File: src/rtl/instr_issuer.sv
`default_nettype none
// ============================================================================
// Module   : instr_issuer
// Purpose  : Program buffer and sequencer feeding instrword/newinstr to the CPU,
//            one strobe per word followed by a fixed hold window.
//            Optional feature macro: INSTR_ISSUER_SINGLE_STEP_EN (step_mode/step).
// Revision : 1.0 - initial release
// ============================================================================
module instr_issuer #(
    parameter int DEPTH            = 64,
    parameter int ADDR_W           = 6,
    parameter int CYCLES_PER_INSTR = 4
) (
    input  logic              clock,
    input  logic              reset,
    input  logic              load_en,
    input  logic [ADDR_W-1:0] load_addr,
    input  logic [31:0]       load_data,
    input  logic [ADDR_W:0]   prog_len,
    input  logic              start,
    input  logic              stop,
`ifdef INSTR_ISSUER_SINGLE_STEP_EN
    input  logic              step_mode,
    input  logic              step,
`endif
    output logic [31:0]       instrword,
    output logic              newinstr,
    output logic [ADDR_W-1:0] pc,
    output logic              busy,
    output logic              done
);

    localparam int c_CNT_W      = (CYCLES_PER_INSTR > 1) ? $clog2(CYCLES_PER_INSTR) : 1;
    localparam int c_CNT_LOAD_I = CYCLES_PER_INSTR - 1;
    localparam int c_ONE_I      = 1;
    localparam logic [c_CNT_W-1:0] c_CNT_LOAD  = c_CNT_LOAD_I[c_CNT_W-1:0];
    localparam logic [c_CNT_W-1:0] c_CNT_ONE   = c_ONE_I[c_CNT_W-1:0];
    localparam logic [ADDR_W:0]    c_LEN_ONE   = c_ONE_I[ADDR_W:0];
    localparam logic [ADDR_W:0]    c_DEPTH_LEN = DEPTH[ADDR_W:0];

    // LAUNCH is the single idle-looking cycle that inspects the freshly latched length
    typedef enum logic [1:0] {
        S_IDLE   = 2'd0,
        S_LAUNCH = 2'd1,
        S_ISSUE  = 2'd2,
        S_WAIT   = 2'd3
    } state_t;

    state_t              r_state;
    state_t              w_state_n;
    logic [31:0]         r_mem [DEPTH];
    logic [ADDR_W:0]     r_len;
    logic [ADDR_W:0]     w_len_n;
    logic [c_CNT_W-1:0]  r_cnt;
    logic [c_CNT_W-1:0]  w_cnt_n;
    logic                r_stop_pend;
    logic                w_stop_n;
    logic [ADDR_W-1:0]   r_pc;
    logic [ADDR_W-1:0]   w_pc_n;
    logic [31:0]         r_instrword;
    logic [31:0]         w_instr_n;
    logic                r_newinstr;
    logic                w_newinstr_n;
    logic                r_busy;
    logic                r_done;
    logic                w_done_n;
    logic                w_load_ok;
    logic                w_advance;
    logic [ADDR_W:0]     w_len_clamp;
    logic [ADDR_W:0]     w_pc_inc;

    assign w_load_ok   = load_en && (r_state == S_IDLE || r_state == S_LAUNCH)
                         && ({1'b0, load_addr} < c_DEPTH_LEN);
    assign w_len_clamp = (prog_len > c_DEPTH_LEN) ? c_DEPTH_LEN : prog_len;
    assign w_pc_inc    = {1'b0, r_pc} + c_LEN_ONE;

`ifdef INSTR_ISSUER_SINGLE_STEP_EN
    assign w_advance = !step_mode || step;
`else
    assign w_advance = 1'b1;
`endif

    // Program buffer survives reset so a host can reload-free replay after reset
    always_ff @(posedge clock) begin
        if (w_load_ok) begin
            r_mem[load_addr] <= load_data;
        end
    end

    always_comb begin
        w_state_n    = r_state;
        w_len_n      = r_len;
        w_cnt_n      = r_cnt;
        w_stop_n     = r_stop_pend;
        w_pc_n       = r_pc;
        w_instr_n    = r_instrword;
        w_newinstr_n = 1'b0;
        w_done_n     = 1'b0;
        unique case (r_state)
            S_IDLE: begin
                if (start && !load_en && !stop) begin
                    w_len_n   = w_len_clamp;
                    w_state_n = S_LAUNCH;
                end
            end
            S_LAUNCH: begin
                if (r_len == '0) begin
                    w_done_n  = 1'b1;
                    w_state_n = S_IDLE;
                end else begin
                    w_pc_n       = '0;
                    w_instr_n    = r_mem[0];
                    w_newinstr_n = 1'b1;
                    w_state_n    = S_ISSUE;
                end
            end
            S_ISSUE: begin
                w_stop_n  = r_stop_pend | stop;
                w_cnt_n   = c_CNT_LOAD;
                w_state_n = S_WAIT;
            end
            S_WAIT: begin
                w_stop_n = r_stop_pend | stop;
                if (r_cnt != '0) begin
                    w_cnt_n = r_cnt - c_CNT_ONE;
                end else if (w_stop_n) begin
                    // a pending stop ends the run even when waiting for a step
                    w_done_n  = 1'b1;
                    w_stop_n  = 1'b0;
                    w_state_n = S_IDLE;
                end else if (w_advance) begin
                    if (w_pc_inc == r_len) begin
                        w_done_n  = 1'b1;
                        w_state_n = S_IDLE;
                    end else begin
                        w_pc_n       = w_pc_inc[ADDR_W-1:0];
                        w_instr_n    = r_mem[w_pc_inc[ADDR_W-1:0]];
                        w_newinstr_n = 1'b1;
                        w_state_n    = S_ISSUE;
                    end
                end
            end
            default: begin
                w_state_n = S_IDLE;
            end
        endcase
    end

    always_ff @(posedge clock or posedge reset) begin
        if (reset) begin
            r_state     <= S_IDLE;
            r_len       <= '0;
            r_cnt       <= '0;
            r_stop_pend <= 1'b0;
            r_pc        <= '0;
            r_instrword <= '0;
            r_newinstr  <= 1'b0;
            r_busy      <= 1'b0;
            r_done      <= 1'b0;
        end else begin
            r_state     <= w_state_n;
            r_len       <= w_len_n;
            r_cnt       <= w_cnt_n;
            r_stop_pend <= w_stop_n;
            r_pc        <= w_pc_n;
            r_instrword <= w_instr_n;
            r_newinstr  <= w_newinstr_n;
            r_busy      <= (w_state_n == S_ISSUE) || (w_state_n == S_WAIT);
            r_done      <= w_done_n;
        end
    end

    assign instrword = r_instrword;
    assign newinstr  = r_newinstr;
    assign pc        = r_pc;
    assign busy      = r_busy;
    assign done      = r_done;

endmodule
`default_nettype wire
File: config.mk
export PLATFORM = ihp-sg13g2
export DESIGN_NAME = instr_issuer
export DESIGN_NICKNAME = d
export VERILOG_FILES = /design/src/rtl/instr_issuer.sv
export SDC_FILE = /design/constraint.sdc
export NUM_CORES = 2
export LEC_CHECK = 0
export BUFFER_PORTS_ARGS = -buffer_cell sg13g2_buf_2
export CAP_MARGIN = 40
export CORE_ASPECT_RATIO = 0.6
export CORE_MARGIN = 22
export CORE_UTILIZATION = 62
export CTS_CLUSTER_DIAMETER = 200
export CTS_CLUSTER_SIZE = 4
export DETAILED_ROUTE_END_ITERATION = 10
export GPL_ROUTABILITY_DRIVEN = 0
export GPL_TIMING_DRIVEN = 0
export PLACE_DENSITY = 0.82
export SYNTH_ARGS = -nofsm -noshare
export SYNTH_HDL_FRONTEND = slang
export SYNTH_SLANG_ARGS = --single-unit
File: constraint.sdc
create_clock -name clock -period 1.84 [get_ports clock]
set_input_delay 0.184 -clock clock [delete_from_list [all_inputs] [get_ports clock]]
set_output_delay 0.184 -clock clock [all_outputs]
set_load 0.005 [all_outputs]
==> impl_results.md <==
* Post-synthesis sequential area ratio at 57.7%
* Final #Nets at 10200
* Slew Limit Headroom at around 75%
* Final Cell Area at 0.248 sq mm
* Hold Path Class: in2reg
* Unique masters post-synth at 38
* Min setup slack post-route at -0.892 ns
* CP Class: reg2reg
* Avg Synthesized Cell Area at between 20 and 30 sq um
* Critical path's most frequent cell: buf_16
* Critical path's largest stage delay at 0.48 ns
* Num CTS Buffers at 670
* GRT overflow at 0
* # rows at 109
* Largest net degree at the start of global routing at 17
* Non-Filler Instances at 10300
* Most common cell after layout, fill and taps aside: dfrbpq_1
* Die Y at ~460 um
* Simple-Gate Fraction of Synth Area at 3.43%
* Initial core utilization at 62.6%
* Io pins at 91
* DR vias/cell at 8.62
* I/O Buffers at 50
* H-tree depth at 7
* Hold depth at 3
* Total power at between 150000 and 200000 uW
* Max-fanout violation count at 3
* Core area at roughly 0.29 sq mm
* Failing checks: fanout limit, setup timing
* Avg WL per Cell at 78.9 um
* Worst Clk Skew at roughly 0.028 ns
* DR pass1 iterations at 11
* Complex-gate fraction of the synthesized area at under 10%
* CP arrival at between 3 and 4 ns
* Post-synthesis mux area share at 32.8%
* Final setup vio count at 818
* Clock transition at the registers of the reported paths at 0.02 ns
* Cells after Synth at 6484
* Placed cell count at 9269
* Initial antenna violation count at 5
* Max-slew violations at 0
* Least-Margin Pin Slew at 0.620 ns
* Synthesis-stage register bit count at 2100
* Worst reg2reg path depth at 14
* Combinational family with the most area after synthesis: multiplexers
* Pre-CTS setup slack at -2.27 ns
* Clock sinks at 2100
* Dominant delay contributor by cell family on the critical path: simple AND/OR/NAND/NOR gates
* Run status: complete, but fails checks
* TritonCTS clock tree: done
* Highest fanout seen on the critical path at 8
* Cell Area, Synth at 0.178 sq mm
* Total power divided by cell area at 801 mW/mm^2
* Share of cells above drive strength 1 at 18.9%
* Final ANT Viol Nets at 0
* Xor/xnor share of the synthesized area at 0.0895%
* WP buf/inv at 7
* GRT Overall Usage at approximately a quarter
* Clk Latency, worst-skew pair at 0.50 ns
* YS warnings at 1
* Placed Area at 0.200 sq mm
* Worst Setup End Kind: flop
* Final wirelength at 811000 um
* Final worst path period need at 2.73 ns
* Die width at 737 um
* Root Buffer: buf_16
* Flop2flop setup slack at -0.89 ns
* Initial DRC count at between 15000 and 20000
* Area Growth Syn to Fin at 39.1%
* Hold Vio Cnt, Final at 0
* Max_cap viols at 0
* CP cell instances: buf_16 > buf_16 > and2_2 > xnor2_1 > buf_8 > buf_16 > buf_16 > buf_8 > buf_2 > nand2_1 > nand3_1 > nand4_1 > nor2b_1 > a221oi_1
* First-pass GRT wire length at 921000 um
* DR DRC count at 0
* Final period util at 148%
* Die area at 0.338 sq mm
* Max Fclk at 0.366 GHz
* Fillers at 6163
* RSZ-0062 raised after global routing: true
* CTS Buffer Depth at 4
* Critical Path RT at ~2.2 ns
* Dpl hpwl at 473000 um
* Leak pwr at approximately 5.4 uW
* # Taps at 0
* CP startpoint kind: flop
* Most frequent cells in the layout: dfrbpq_1 (2096), mux2_1 (2081), tiehi (2048), buf_16 (930), buf_1 (640)
* Peak supply drop at about 0.044 V
* Slowest CP cell: nand4_1
* Total number of vias at 88500
* Vias in the first global route at approximately 77000
* Levels on crit path at 14
-- final timing paths --
kind                                    startpoint                         to
min                                  load_data[28]     r_mem[4][28]$_DFFE_PP_
min reg2reg                r_mem[45][18]$_DFFE_PP_    r_mem[45][18]$_DFFE_PP_
min in group asynchronous                    reset   instrword[9]$_DFFE_PP0P_
max reg2reg                      pc[1]$_DFFE_PP0P_  instrword[29]$_DFFE_PP0P_
max in group asynchronous                    reset  instrword[21]$_DFFE_PP0P_
max                              pc[1]$_DFFE_PP0P_  instrword[29]$_DFFE_PP0P_
-- timing repair --
action | 4_1_cts | 5_1_grt
cloned | 0 | 0
pin swaps | 122 | 102
resized for setup | 1179 | 489
setup endpoints to repair | 1654 | 1560
endpoints found under the hold margin | 64 | 0
setup buffers | 104 | 98
hold buffers | 40 | 0
-- worst register-to-register path: stages (launching register included) --
cell	delay (ns)
dfrbpq_2	0.22
buf_16	0.10
buf_16	0.07
and2_2	0.14
xnor2_1	0.20
buf_8	0.17
buf_16	0.09
buf_16	0.07
buf_8	0.09
buf_2	0.23
nand2_1	0.16
nand3_1	0.10
nand4_1	0.48
nor2b_1	0.20
a221oi_1	0.22
-- layer usage --
layer,track usage (%),up-vias,wire length [um]
Metal2,50.3,42500,284000
Metal3,41.1,12300,316000
Metal4,10.3,2280,161000
Metal5,4.90,-,49900
Metal1,-,31400,-
-- stage by stage --
| stage | utilization, % | setup TNS (ns) | hold WS, ns |
|---|---|---|---|
| global placement | 67.9 | -106.10 | 0.283 |
| finish | 87.0 | -80.90 | 0.121 |
| CTS | 85.3 | -13.17 | 0.00219 |
| detailed placement | 70.0 | -575.18 | 0.300 |
| global route | 87.0 | -48.46 | 0.0256 |
| floorplan | - | 0 | 0.270 |
-- cells by family after synthesis --
family | count (synthesis)
mux | 2633
flops | 2100
buf+inv | 831
simple gates | 724
compound gates | 184
xor+xnor | 11
other cells | 1
-- where the power goes --
| group | internal, uW | total [uW] | switching (uW) |
|---|---|---|---|
| Combinational | 20000 | 42100 | 22000 |
| Sequential | 69500 | 72700 | 3270 |
| Clock | 59900 | 84000 | 24100 |
| Total | 149000 | 199000 | 49300 |
-- Yosys cell counts, drive strengths merged --
cell type | instances | area share (%)
xnor2 | 9 | 0.073
nand3b | 6 | 0.043
mux2 | 2090 | 21
nor2 | 98 | 0.40
a21oi | 47 | 0.24
and3 | 5 | 0.036
or2 | 34 | 0.17
xor2 | 2 | 0.016
nand2 | 272 | 1.1
a221oi | 14 | 0.11
nor4 | 10 | 0.061
or3 | 2 | 0.014
a21o | 27 | 0.19
nand2b | 35 | 0.18
nand4 | 46 | 0.28
inv | 57 | 0.18
mux4 | 543 | 12
o21ai | 74 | 0.38
nor3 | 16 | 0.085
and4 | 10 | 0.081
a22oi | 22 | 0.13
nand3 | 146 | 0.74
and2 | 27 | 0.14
nor2b | 17 | 0.088
tiehi | 1 | 0.0041
buf | 774 | 4.7
dfrbpq | 2100 | 58
-- state kept, by name, indices dropped and copies added (netlist names) --
| name | cells |
|---|---|
| busy | 1 |
| done | 1 |
| instrword | 32 |
| newinstr | 1 |
| pc | 6 |
| r_cnt | 2 |
| r_len | 7 |
| r_mem | 2048 |
| r_state | 1 |
| r_stop_pend | 1 |
-- cell type report --
| cell class | count | area (sq um) | area share [%] |
|---|---|---|---|
| multi-input cells | 3552 | 67200 | 27.1 |
| repair buffers | 976 | 16800 | 6.78 |
| clock buffers | 761 | 34500 | 13.9 |
| plain buffers | 766 | 11500 | 4.64 |
| inverters | 57 | 347 | 0.140 |
| flip-flops and latches | 2100 | 103000 | 41.5 |
| diodes | 12 | 65.3 | 0.0263 |
| tie cells | 2048 | 14900 | 5.99 |
Power figures use the tool's default switching activity.
